### config.mk
export PLATFORM = asap7
export DESIGN_NAME = compute_cluster
export DESIGN_NICKNAME = d
export VERILOG_FILES = /design/src/rtl/cluster_pkg.sv /design/src/rtl/cluster_unit.sv /design/src/rtl/compute_cluster.sv
export SDC_FILE = /design/constraint.sdc
export NUM_CORES = 1
export LEC_CHECK = 0
export BUFFER_PORTS_ARGS = -buffer_cell BUFx4_ASAP7_75t_R
export CAP_MARGIN = 40
export CORE_MARGIN = 1
export CORE_UTILIZATION = 55
export CORNER = TC
export CTS_CLUSTER_DIAMETER = 10
export DETAILED_ROUTE_END_ITERATION = 7
export HOLD_SLACK_MARGIN = 12.0
export PLACE_DENSITY_LB_ADDON = 0.25
export SETUP_SLACK_MARGIN = 40.0
export SYNTH_ARGS = -nofsm -noshare
export SYNTH_HDL_FRONTEND = slang
export SYNTH_HIERARCHICAL = 1
export SYNTH_MINIMUM_KEEP_SIZE = 0
export SYNTH_SLANG_ARGS = --single-unit
### constraint.sdc
# times in ps, capacitances in fF
create_clock -name clk -period 860 [get_ports clk]
set_clock_uncertainty 10 [all_clocks]
set_input_delay 172 -clock clk [delete_from_list [all_inputs] [get_ports clk]]
set_output_delay 172 -clock clk [all_outputs]
set_load 0.5 [all_outputs]
### src/rtl/cluster_pkg.sv
// ============================================================
// Package : cluster_pkg
// Brief   : Shared opcodes, instruction field positions and FSM states
// Rev     : 1.0
// ============================================================
`default_nettype none

package cluster_pkg;

  localparam int INSTR_W = 16;

  localparam logic [2:0] OP_NOP = 3'b000;
  localparam logic [2:0] OP_LDI = 3'b001;
  localparam logic [2:0] OP_ADD = 3'b010;
  localparam logic [2:0] OP_SUB = 3'b011;
  localparam logic [2:0] OP_XOR = 3'b100;
  localparam logic [2:0] OP_OR  = 3'b101;
  localparam logic [2:0] OP_RD  = 3'b110;
  localparam logic [2:0] OP_RED = 3'b111;

  localparam int OP_HI     = 15;
  localparam int OP_LO     = 13;
  localparam int BCAST_BIT = 12;
  localparam int UNIT_HI   = 11;
  localparam int UNIT_LO   = 10;
  localparam int RD_HI     = 9;
  localparam int RD_LO     = 8;
  localparam int IMM_HI    = 7;
  localparam int IMM_LO    = 0;
  localparam int RS_HI     = 1;
  localparam int RS_LO     = 0;

  typedef enum logic [0:0] {
    ST_IDLE = 1'b0,
    ST_EMIT = 1'b1
  } state_t;

endpackage

`default_nettype wire

### src/rtl/cluster_unit.sv
// ============================================================
// Module : cluster_unit
// Brief  : One compute unit: 4-entry register file, ALU, async read port
// Rev    : 1.0
// ============================================================
`default_nettype none

module cluster_unit
  import cluster_pkg::*;
#(
  parameter int DATA_W = 8
) (
  input  logic              clk,
  input  logic              rst_n,
  input  logic              we,
  input  logic [2:0]        op,
  input  logic [1:0]        rd,
  input  logic [1:0]        rs,
  input  logic [7:0]        imm8,
  input  logic [1:0]        rsel,
  output logic [DATA_W-1:0] rdata
);

  logic [DATA_W-1:0] r_regs [4];
  logic [DATA_W-1:0] w_a;
  logic [DATA_W-1:0] w_b;
  logic [DATA_W-1:0] w_result;

  assign w_a = r_regs[rd];
  assign w_b = r_regs[rs];

  always_comb begin
    w_result = w_a;
    case (op)
      OP_LDI:  w_result = DATA_W'(imm8);
      OP_ADD:  w_result = w_a + w_b;
      OP_SUB:  w_result = w_a - w_b;
      OP_XOR:  w_result = w_a ^ w_b;
      OP_OR:   w_result = w_a | w_b;
      default: w_result = w_a;
    endcase
  end

  always_ff @(posedge clk) begin
    if (!rst_n) begin
      for (int i = 0; i < 4; i++) r_regs[i] <= '0;
    end else if (we) begin
      r_regs[rd] <= w_result;
    end
  end

  assign rdata = r_regs[rsel];

endmodule

`default_nettype wire

### src/rtl/compute_cluster.sv
// ============================================================
// Module : compute_cluster
// Brief  : NUM_UNITS ALU units behind one instruction port, registered result port
// Rev    : 1.0
// ============================================================
`default_nettype none

module compute_cluster
  import cluster_pkg::*;
#(
  parameter int NUM_UNITS = 4,
  parameter int DATA_W    = 8
) (
  input  logic               clk,
  input  logic               rst_n,
  input  logic               ena,
  input  logic               in_valid,
  output logic               in_ready,
  input  logic [INSTR_W-1:0] in_instr,
  output logic               out_valid,
  input  logic               out_ready,
  output logic [DATA_W-1:0]  out_data,
  output logic [1:0]         out_unit,
  output logic               out_red,
  output logic               busy,
  output logic               err
);

  state_t            r_state;
  state_t            w_state_next;
  logic              r_out_valid;
  logic [DATA_W-1:0] r_out_data;
  logic [1:0]        r_out_unit;
  logic              r_out_red;
  logic              r_err;
  logic [1:0]        r_idx;
  logic [1:0]        r_emit_rd;

  logic [2:0]        w_op;
  logic              w_bcast;
  logic [1:0]        w_unit;
  logic [1:0]        w_rd;
  logic [1:0]        w_rs;
  logic [7:0]        w_imm;
  logic              w_accept;
  logic              w_unit_ok;
  logic              w_is_write;
  logic              w_bad;
  logic              w_out_fire;
  logic              w_last;
  logic [1:0]        w_next_idx;
  logic [1:0]        w_rsel;
  logic [DATA_W-1:0] w_red;
  logic [DATA_W-1:0] w_rd_data [4];

  assign w_op    = in_instr[OP_HI:OP_LO];
  assign w_bcast = in_instr[BCAST_BIT];
  assign w_unit  = in_instr[UNIT_HI:UNIT_LO];
  assign w_rd    = in_instr[RD_HI:RD_LO];
  assign w_rs    = in_instr[RS_HI:RS_LO];
  assign w_imm   = in_instr[IMM_HI:IMM_LO];

  assign in_ready   = ena & (r_state == ST_IDLE) & ~r_out_valid;
  assign w_accept   = in_valid & in_ready;
  assign w_unit_ok  = ({1'b0, w_unit} < 3'(NUM_UNITS));
  assign w_is_write = (w_op >= OP_LDI) && (w_op <= OP_OR);
  // Targeted ops naming a missing unit are swallowed and only flag err.
  assign w_bad      = w_accept & (w_is_write | (w_op == OP_RD)) & ~w_bcast & ~w_unit_ok;
  assign w_out_fire = r_out_valid & out_ready;
  assign w_last     = (r_idx == 2'(NUM_UNITS - 1));
  assign w_next_idx = r_idx + 2'd1;
  assign w_rsel     = (r_state == ST_EMIT) ? r_emit_rd : w_rd;

  for (genvar gi = 0; gi < 4; gi++) begin : g_slot
    if (gi < NUM_UNITS) begin : g_unit
      logic w_we;
      assign w_we = w_accept & w_is_write & (w_bcast | (w_unit_ok & (w_unit == 2'(gi))));
      cluster_unit #(.DATA_W(DATA_W)) u_unit (
        .clk   (clk),
        .rst_n (rst_n),
        .we    (w_we),
        .op    (w_op),
        .rd    (w_rd),
        .rs    (w_rs),
        .imm8  (w_imm),
        .rsel  (w_rsel),
        .rdata (w_rd_data[gi])
      );
    end else begin : g_pad
      assign w_rd_data[gi] = '0;
    end
  end

  always_comb begin
    w_red = '0;
    for (int i = 0; i < NUM_UNITS; i++) w_red = w_red ^ w_rd_data[i];
  end

  always_ff @(posedge clk) begin
    if (!rst_n) r_state <= ST_IDLE;
    else        r_state <= w_state_next;
  end

  always_comb begin
    w_state_next = r_state;
    case (r_state)
      ST_IDLE: if (w_accept && (w_op == OP_RD) && w_bcast) w_state_next = ST_EMIT;
      ST_EMIT: if (w_out_fire && w_last) w_state_next = ST_IDLE;
      default: w_state_next = ST_IDLE;
    endcase
  end

  always_ff @(posedge clk) begin
    if (!rst_n) begin
      r_out_valid <= 1'b0;
      r_out_data  <= '0;
      r_out_unit  <= '0;
      r_out_red   <= 1'b0;
      r_err       <= 1'b0;
      r_idx       <= '0;
      r_emit_rd   <= '0;
    end else begin
      if (w_bad) r_err <= 1'b1;
      case (r_state)
        ST_IDLE: begin
          if (w_accept && (w_op == OP_RD) && (w_bcast || w_unit_ok)) begin
            r_out_valid <= 1'b1;
            r_out_data  <= w_bcast ? w_rd_data[0] : w_rd_data[w_unit];
            r_out_unit  <= w_bcast ? 2'd0 : w_unit;
            r_out_red   <= 1'b0;
            r_idx       <= 2'd0;
            r_emit_rd   <= w_rd;
          end else if (w_accept && (w_op == OP_RED)) begin
            r_out_valid <= 1'b1;
            r_out_data  <= w_red;
            r_out_unit  <= 2'd0;
            r_out_red   <= 1'b1;
          end else if (w_out_fire) begin
            r_out_valid <= 1'b0;
          end
        end
        ST_EMIT: begin
          if (w_out_fire && w_last) begin
            r_out_valid <= 1'b0;
          end else if (!r_out_valid || out_ready) begin
            // Slot is free: load the next unit, or go empty while paused.
            if (ena) begin
              r_out_valid <= 1'b1;
              r_out_data  <= w_rd_data[w_next_idx];
              r_out_unit  <= w_next_idx;
              r_idx       <= w_next_idx;
            end else begin
              r_out_valid <= 1'b0;
            end
          end
        end
        default: ;
      endcase
    end
  end

  assign out_valid = r_out_valid;
  assign out_data  = r_out_data;
  assign out_unit  = r_out_unit;
  assign out_red   = r_out_red;
  assign err       = r_err;
  assign busy      = (r_state != ST_IDLE) | r_out_valid;

endmodule

`default_nettype wire

==> results of run 1 <==
==> critical path, cell delays in order <==
cell      delay [ps]
BUFx4             47
OA211x2           83
OR4x1             65
NAND2x1           22
XNOR2x2           44
FAx1              30
OA31x2            37
OA31x2            30
MAJx3             29
AO21x1            21
AOI221x1          42
AOI21x1           23
==> flip-flops by register name, indices dropped and copies added (netlist names) <==
register and count:
out_red 1, g_slot.g_unit.u_unit/r_regs 128, r_idx 2, out_valid 1, out_unit 2, out_data 8
r_emit_rd 2, r_state 1
==> cells by family (layout without fill, tap and decap cells) <==
| logic type | after synthesis | in the layout | share of synthesized area, % |
|---|---|---|---|
| xor+xnor | 73 | 73 | 5.18 |
| buf+inv | 348 | 299 | 9.32 |
| compound gates | 737 | 737 | 38.2 |
| simple gates | 694 | 694 | 27.4 |
| other cells | 1 | 1 | 0.0193 |
| flops | 145 | 145 | 18.6 |
| fa+ha+maj | 20 | 20 | 1.33 |
==> worst min path at each step <==
stage,startpoint,end,slack (ps),depth (start not counted)
after global placement,g_slot[2].g_unit.u_unit/r_regs[1][7]$_SDFFCE_PN0P_,g_slot[2].g_unit.u_unit/r_regs[1][7]$_SDFFCE_PN0P_,60,2
after floorplan,out_data[0]$_SDFFE_PN0P_,out_data[0]$_SDFFE_PN0P_,56,2
final,g_slot[3].g_unit.u_unit/r_regs[1][7]$_SDFFCE_PN0P_,g_slot[3].g_unit.u_unit/r_regs[1][7]$_SDFFCE_PN0P_,59,2
after CTS,g_slot[3].g_unit.u_unit/r_regs[1][7]$_SDFFCE_PN0P_,g_slot[3].g_unit.u_unit/r_regs[1][7]$_SDFFCE_PN0P_,59,2
after detailed placement,g_slot[3].g_unit.u_unit/r_regs[1][7]$_SDFFCE_PN0P_,g_slot[3].g_unit.u_unit/r_regs[1][7]$_SDFFCE_PN0P_,59,2
after global routing,g_slot[3].g_unit.u_unit/r_regs[1][7]$_SDFFCE_PN0P_,g_slot[3].g_unit.u_unit/r_regs[1][7]$_SDFFCE_PN0P_,63,2
==> metal layers <==
layer | vias up | track usage (%) | wire, microns
M1 | 7093 | - | -
M2 | 10100 | 32.5 | 2020
M3 | 1553 | 26.0 | 2650
M4 | 107 | 3.65 | 871
M5 | 6 | 2.13 | 92
M6 | 0 | 0.186 | 11
M7 | - | 0 | 0
==> Yosys cell counts, drive strengths merged (28+ instances only) <==
| library cell | count | area (sq um) |
|---|---|---|
| AOI211 | 28 | 4.90 |
| NOR2 | 105 | 9.19 |
| OA21 | 73 | 7.45 |
| OR3 | 79 | 6.91 |
| OR4 | 28 | 2.86 |
| NAND2 | 199 | 17.5 |
| DFFHQN | 145 | 42.3 |
| AO32 | 57 | 6.72 |
| XNOR2 | 61 | 9.84 |
| AND3 | 111 | 9.77 |
| AO211 | 29 | 6.77 |
| BUF | 132 | 11.5 |
| AOI21 | 34 | 3.97 |
| AND2 | 87 | 7.61 |
| INV | 216 | 9.68 |
| OR2 | 50 | 4.37 |
| OA211 | 162 | 18.9 |
| AO21 | 264 | 23.3 |
==> stage by stage <==
stage          cells  setup slack [ps]  instance area [sq um]
2_1_floorplan   2018               257                    227
3_3_place_gp    2085               148                    225
3_5_place_dp    2085               138                    225
4_1_cts         2117               232                    232
5_1_grt         2117               207                    232
6_report        2117               207                    232
==> layout make-up <==
cell class | count | area, sq um
fill | 2146 | 173
multi-input combinational | 1524 | 164
sequential | 145 | 42.3
inverter | 216 | 9.68
clock buffer | 23 | 5.26
timing repair buffer | 51 | 5.07
tap | 148 | 4.32
clock inverter | 9 | 1.15
tie | 1 | 0.0437
==> cells in the final DEF, fill, tap and decap left out, types with 12 or more instances in the layout <==
cell type,Yosys,routed
AO21x1,247,247
INVx1,204,204
NAND2x1,198,198
OA211x2,162,162
DFFHQNx1,145,145
AND3x1,107,107
NOR2x1,105,105
AND2x2,87,87
OR3x1,79,79
OA21x2,73,73
XNOR2x2,57,57
AO32x1,52,52
OR2x2,50,50
BUFx4,4,35
AOI21x1,34,34
AO211x2,29,29
OR4x1,28,28
AOI211x1,28,28
OAI21x1,25,25
AND4x1,22,22
OA31x2,21,21
AO21x2,17,17
BUFx10,0,17
BUFx3,9,16
AO221x1,15,15
XOR2x2,12,12
==> power groups by stage <==
stage	clock network, W	registers (W)	logic [W]
2_1_floorplan	0	0.000214	0.000213
3_3_place_gp	0	0.000215	0.000234
3_5_place_dp	0	0.000215	0.000236
4_1_cts	0.000228	0.000208	0.000236
5_1_grt	0.000235	0.000207	0.000248
6_report	0.000228	0.000208	0.000239
==> impl_metrics.ini, run 1 <==
[clocking]
clockBufferDepth = 2
postCtsSetupBuffers = 0
clk_pin_slew_ps = 17
cts-htree-levels = 4
cts_hold_buffers = 0
cts_tree = done
ctsRootBufferMaster = BUFx4
cts_sinks = 145
cts_resized = 0
cts_buffers = 17
clk_latency_ps = 89

[power_and_ir_drop]
share_comb_of_total_power_pct = 35.4
power_per_cell_area_nw_per_um2 = 2920
p_leak_nw = 205
clockPowerShare_pct = 33.8
p_sw_w = 0.000221
p_int_w = 0.000454
total_power_w = 0.000675
ir_drop_mv = 1.25
power_frac_seq_pct = 30.8
sw_frac_of_total_pct = 32.7

[worst_setup_path]
r2r_start = r_state$_SDFF_PN0_
ff2ff_path_depth = 11
endpoint = g_slot[3].g_unit.u_unit/r_regs[0][7]$_SDFFCE_PN0P_
arrival_ps = 709
required_ps = 916
r2r_slack_ps = 238
criticalPathCategory = input pin to flop
end_kind = flop
setup.worst_path.start = in_instr[1]
r2r_end = out_data[2]$_SDFFE_PN0P_
cp_max_fo = 79
worstSetupStartpointType = input pin

[global_route]
grt_overflow_total = 0
grt_usage_pct = 13.3
grt_pass1_wl_mm = 8.59
grt_pass1_vias = 16300
grt_max_degree = 100

[sta]
setup_tns_ps = 0
hold_viol_final = 0
tightest_slew_ps = 258
hold_slack_ps = 59.5
fmax_mhz = 1530
setup_viol = 0
drv_slew = 0
min_period_over_period_pct = 75.9
max_slew_margin_pct = 19.5
rsz0062_at_grt = no
finalCriticalPeriod_ps = 653

[synthesis]
syn_nets = 2043
avgSynthCellArea_sq_um = 0.113
syn_inst = 2018
async_reset_ff_share_pct = 0
ys_warn_count = 36
ys.flop_type = DFFHQNx1
yosysUniqueCellTypes = 48
ys_ff_latch = 145
syn-cell-area_sq_um = 227
seq_area_frac_synth_pct = 18.6

[route]
drt_iter0_drc = 594
routed_via_density = 8.93
routedWlPerCell_microns = 2.67
drt_pass1_iterations = 4
wirelength_mm = 5.64
drc_errors = 0
via_count = 18900
drtAntennaViolNets = 0

[placement]
hpwl_mm = 4.06
portBuffers = 34
gp_congestion = 0.597

[hold_path]
hold_class = flop to flop

[final_layout]
final_core_util_pct = 57.2
drive_above_1_share_pct = 32.7
final_nets = 1981
area_growth_pct = 1.89
diodes = 0

[die]
fp.dieH_microns = 22.3
die_area_sq_um = 498
die_width_microns = 22.3
coreArea_sq_um = 405
row_count = 74
io_pins = 36
initial_core_util_pct = 56.2

[flow_run]
cap_violations = 0

[run_status]
status = completed
(Power assumes the default switching activity.)
==> run 2, diff against run 1 <==
clock period = 540 ps   (was 860 ps; I/O delays follow)
==> impl_metrics.ini, run 2 (synthesized netlist as in run 1, its figures left out) <==
[run_status]
status = completed

[final_layout]
final_common_cell = AO21x1
diodes = 0
area_growth_pct = 10.7
final_cells = 2315
layout_common_cells = AO21x1 (247), INVx1 (200), BUFx3 (193)
final_nets = 2180
largest_reg_flops = 128
top_register = g_slot.g_unit.u_unit/r_regs
drive_above_1_share_pct = 39.5

[die]
io_pins = 36
die_area_sq_um = 498
die_width_microns = 22.3
coreArea_sq_um = 405
fp.dieH_microns = 22.3
row_count = 74
initial_core_util_pct = 56.2

[sta]
tightest_slew_ps = 153
max_slew_margin_pct = 52.2
fmax_mhz = 2060
rsz0062_at_grt = no
setup_viol = 0
min_period_over_period_pct = 89.8
finalCriticalPeriod_ps = 485
setup_tns_ps = 0
drv_slew = 0
hold_viol_final = 0

[global_route]
grt_pass1_wl_mm = 8.75
grt_usage_pct = 13.4
grt_max_degree = 61
grt_overflow_total = 0
grt_pass1_vias = 17000

[route]
drt_pass1_iterations = 4
highest_layer = M5
drtAntennaViolNets = 0
wirelength_mm = 5.70
drt-m2-wl_mm = 2.01
routed_via_density = 8.50
drt_iter0_drc = 489
drc_errors = 0
routedWlPerCell_microns = 2.46
wl_m3_mm = 2.77
m4_length_microns = 822
via_count = 19700

[power_and_ir_drop]
p_sw_w = 0.000352
total_power_w = 0.00116
p_leak_nw = 235
sw_frac_of_total_pct = 30.4
share_comb_of_total_power_pct = 36.8
power_frac_seq_pct = 28.5
power_per_cell_area_nw_per_um2 = 4610
p_int_w = 0.000807
ir_drop_mv = 2.18
clockPowerShare_pct = 34.7

[clocking]
clk_pin_slew_ps = 16
cts_tree = done
ctsRootBufferMaster = BUFx4
cts-htree-levels = 4
postCtsSetupBuffers = 0
clk_latency_ps = 87
clockBufferDepth = 2
cts_sinks = 145
cts_hold_buffers = 0
cts_buffers = 17
cts_resized = 0

[placement]
place_inst = 2284
portBuffers = 34
hpwl_mm = 4.35
gp_congestion = 0.591

[worst_setup_path]
criticalPathCategory = input pin to flop
r2r_slack_ps = 67
r2r_start = g_slot[2].g_unit.u_unit/r_regs[2][1]$_SDFFCE_PN0P_
end_kind = flop
setup.worst_path.start = in_instr[1]
cp_max_fo = 16
arrival_ps = 543
worstSetupStartpointType = input pin
required_ps = 598

[hold_path]
hold_class = input pin to flop
hold_start = out_ready

[flow_run]
cap_violations = 0
run 2: worst max-delay path: stages:
cell and delay, ps:
BUFx4 26, BUFx6f 28, BUFx3 39, NAND2x1 11, OA211x2 40, OR4x1 51, OA211x2 42, OR2x2 28
OR4x1 38, AO222x2 45, NAND2x1 15, AO21x2 27, OA31x2 31
run 2: path summary, 6_finish.rpt:
| kind | to | cells past startpoint |
|---|---|---|
| setup / recovery | g_slot[0].g_unit.u_unit/r_regs[3][6]$_DFFE_PP_ | 13 |
| hold / removal | out_valid$_SDFFE_PN0P_ | 3 |
| hold reg to reg | out_data[6]$_SDFFE_PN0P_ | 2 |
| setup reg to reg | g_slot[2].g_unit.u_unit/r_regs[3][5]$_DFFE_PP_ | 14 |
run 2: final cells by class:
| class | instances | area (sq um) |
|---|---|---|
| multi-input cells | 1524 | 164 |
| flip-flops and latches | 145 | 42.3 |
| tie cells | 1 | 0.0437 |
| repair buffers | 250 | 23.8 |
| clock buffers | 27 | 6.58 |
| clock inverters | 4 | 0.394 |
| fillers | 2244 | 153 |
| inverters | 216 | 9.74 |
| well taps | 148 | 4.32 |
run 2: power groups by stage:
stage	clock network [W]	logic [W]	registers (W)
after floorplan	0	0.000343	0.000341
after global routing	0.000413	0.000443	0.000331
final	0.000402	0.000426	0.000331
after detailed placement	0	0.000423	0.000341
after CTS	0.000403	0.000424	0.000331
after global placement	0	0.000418	0.000341
run 2: metal layers:
layer | vias up | track usage, %
M4 | 87 | 3.07
M3 | 1464 | 27.3
M5 | 0 | 2.30
M2 | 10600 | 32.4
M7 | - | 0
M6 | 0 | 0
M1 | 7490 | -
run 2: through the flow:
| step | util [%] | area [sq um] | setup WS, ps | hold slack [ps] |
|---|---|---|---|---|
| floorplan | - | 229 | 20.3 | 56.3 |
| global placement | 60.4 | 244 | -23.1 | 58.3 |
| detailed placement | 60.4 | 244 | -26.2 | 58.2 |
| CTS | 62.2 | 251 | 64.1 | 49.0 |
| global route | 62.2 | 251 | 52.3 | 47.0 |
| finish | 62.2 | 251 | 55.3 | 53.0 |
==> run 3, diff against run 2 <==
SYNTH_HIERARCHICAL = unset   (was 1)
SYNTH_MINIMUM_KEEP_SIZE = unset   (was 0)
==> impl_metrics.ini, run 3 <==
[worst_setup_path]
ff2ff_path_depth = 15
r2r_end = g_slot[3].g_unit.u_unit.r_regs[1][6]$_SDFFCE_PN0P_
r2r_start = g_slot[3].g_unit.u_unit.r_regs[3][0]$_DFFE_PP_
arrival_ps = 556
end_kind = flop
cp_max_fo = 4
critical_path.top_delay_family = compound AO/OA/AOI/OAI gates
r2r_slack_ps = 46
crit_path_cell_trace = NAND2x1 > OA211x2 > NOR2x1 > NOR2x1 > XNOR2x2 > FAx1 > OR3x1 > AO221x1 > OA211x2 > MAJx2 > MAJx2 > MAJx2 > XOR2x2 > AO21x2 > AO32x1
cpMaxStageDelayCell = DFFHQNx2
worstSetupStartpointType = flop
crit_buf_inv = 0
max_stage_delay_ps = 66
crit_top_cell = MAJx2
criticalPathCategory = flop to flop
required_ps = 602

[final_layout]
largest_reg_flops = 128
top_register = g_slot.g_unit.u_unit.r_regs
drive_above_1_share_pct = 41.2
area_growth_pct = 11.2
fillers = 1914
diodes = 0
final_nets = 1877
final_core_util_pct = 61.7
layout_common_cells = NAND2x1 (204), INVx1 (175), BUFx3 (174)
final_common_cell = NAND2x1

[clocking]
cts_tree = done
clk_latency_ps = 88
cts-htree-levels = 4
cts_hold_buffers = 0
clockBufferDepth = 2
cts_buffers = 17
clk_pin_slew_ps = 19
ctsRootBufferMaster = BUFx4
cts_sinks = 145

[die]
fp.dieH_microns = 21.0
initial_core_util_pct = 55.4
coreArea_sq_um = 358
row_count = 70
die_area_sq_um = 441
io_pins = 36
die_width_microns = 21.0

[synthesis]
seq_area_frac_synth_pct = 21.3
synth_area_leaders = DFFHQNx1 (21%), NAND2x1 (9.0%), OA211x2 (8.5%)
synth_common_cells = NAND2x1 (205), INVx1 (175), AO21x1 (163), DFFHQNx1 (145), OA211x2 (145)
avgSynthCellArea_sq_um = 0.115
post-synth-top-count-cell = NAND2x1
ys_ff_latch = 145
ys.flop_type = DFFHQNx1
syn-cell-area_sq_um = 199
syn_nets = 1757
yosysUniqueCellTypes = 44
yosys.area.top_type_share_pct = 21.3
ys_warn_count = 1
async_reset_ff_share_pct = 0
synth_top_cell_by_area = DFFHQNx1
syn_inst = 1728

[sta]
hold_viol_final = 0
setup_viol = 0
tightest_slew_ps = 183
rsz0062_at_grt = yes
drv_slew = 0
max_slew_margin_pct = 42.7
fmax_mhz = 2020
setup_tns_ps = 0
hold_slack_ps = 37.1
min_period_over_period_pct = 91.5
finalCriticalPeriod_ps = 494

[route]
drt_pass1_iterations = 4
routed_via_density = 8.58
wirelength_mm = 5.43
drt_iter0_drc = 557
drtAntennaViolNets = 0
drc_errors = 0
via_count = 17200
routedWlPerCell_microns = 2.72

[power_and_ir_drop]
power_per_cell_area_nw_per_um2 = 5160
clockPowerShare_pct = 30.9
p_int_w = 0.000774
sw_frac_of_total_pct = 32.1
share_comb_of_total_power_pct = 39.6
p_leak_nw = 202
power_frac_seq_pct = 29.5
ir_drop_mv = 2.25
p_sw_w = 0.000366

[global_route]
grt_overflow_total = 0
grt_max_degree = 53
grt_usage_pct = 14.8
grt_pass1_wl_mm = 8.08
grt_pass1_vias = 15100

[placement]
hpwl_mm = 3.99
gp_congestion = 0.600
portBuffers = 34

[hold_path]
hold_path_depth = 2
hold_start = rst_n
min_to = out_valid$_SDFFE_PN0P_
hold_class = input pin to flop

[flow_run]
cap_violations = 0

[run_status]
status = completed
run 3: cell types whose count changed after synthesis, sizes merged, moves of 20 or more:
cell and change:
OA21 +28, AO211 -24, AND3 -54, OR3 -27, AO21 -101, OAI22 +32
NOR2 -20, INV -39, OR2 -24, AOI211 -21
run 3: metrics by stage:
step	setup slack (ps)	cells	cell area, sq um	total power (W)
floorplan	-80.2	1728	200	0.000710
global placement	-48.1	1963	214	0.000790
detailed placement	-50.4	1963	214	0.000795
CTS	40.1	1998	220	0.00114
global route	38.3	2001	221	0.00117
finish	45.9	2001	221	0.00114
run 3: area by class of cell:
cell class	instances	area [sq um]	share of cell area, %
tie cells	1	0.0437	0.0198
inverters	177	7.81	3.54
well taps	140	4.08	1.85
repair buffers	230	22.0	9.98
multi-input cells	1276	138	62.6
clock inverters	10	1.40	0.634
clock buffers	22	4.96	2.24
flip-flops and latches	145	42.3	19.2
run 3: power by group through the flow:
stage	Clock [W]	Combinational [W]	Sequential [W]
after CTS	0.000352	0.000448	0.000337
final	0.000352	0.000452	0.000337
after global placement	0	0.000442	0.000348
after global routing	0.000362	0.000468	0.000337
after detailed placement	0	0.000446	0.000348
after floorplan	0	0.000363	0.000347
run 3: worst reg2reg max path: cells and delay by family, from the launching register on:
kind	cells	stage delay, ps
and+or+nand+nor	4	75
AOI/OAI and AO/OA	5	153
xor gates and xnor gates	2	66
DFF	1	66
adders and majority gates	4	109
run 3: worst max path at each step:
| stage | start | to | cells past startpoint |
|---|---|---|---|
| global route | g_slot[3].g_unit.u_unit.r_regs[3][0]$_DFFE_PP_ | g_slot[3].g_unit.u_unit.r_regs[1][6]$_SDFFCE_PN0P_ | 15 |
| CTS | in_instr[1] | g_slot[0].g_unit.u_unit.r_regs[2][7]$_SDFFCE_PN0P_ | 17 |
| global placement | in_instr[0] | g_slot[3].g_unit.u_unit.r_regs[1][6]$_SDFFCE_PN0P_ | 16 |
| detailed placement | in_instr[0] | g_slot[3].g_unit.u_unit.r_regs[1][6]$_SDFFCE_PN0P_ | 16 |
| floorplan | in_instr[9] | g_slot[3].g_unit.u_unit.r_regs[1][6]$_SDFFCE_PN0P_ | 19 |
| finish | g_slot[3].g_unit.u_unit.r_regs[3][0]$_DFFE_PP_ | g_slot[3].g_unit.u_unit.r_regs[1][6]$_SDFFCE_PN0P_ | 15 |
run 3: layer usage:
layer  track usage, %  wire (microns)  vias to the layer above
M7                  0               0                        -
M6                  0               4                        0
M5               2.92             147                        2
M4               3.38             778                      114
M3               31.7            2730                     1423
M2               33.3            1770                     9324
M1                  -               -                     6313
run 3: cells by family (layout without fill, tap and decap cells):
| kind of cell | after synthesis | in the layout | share of synthesized area (%) |
|---|---|---|---|
| compound gates | 619 | 619 | 35.8 |
| xor+xnor | 98 | 98 | 7.96 |
| fa+ha+maj | 22 | 22 | 1.75 |
| buf+inv | 306 | 439 | 9.24 |
| flops | 145 | 145 | 21.3 |
| other cells | 1 | 1 | 0.0220 |
| simple gates | 537 | 537 | 24.0 |
run 3: repair_timing:
action	in CTS	in global routing
setup buffers	3	2
pin swaps	0	9
cloned	0	1
resized for setup	3	7
endpoints found under the setup margin	6	30
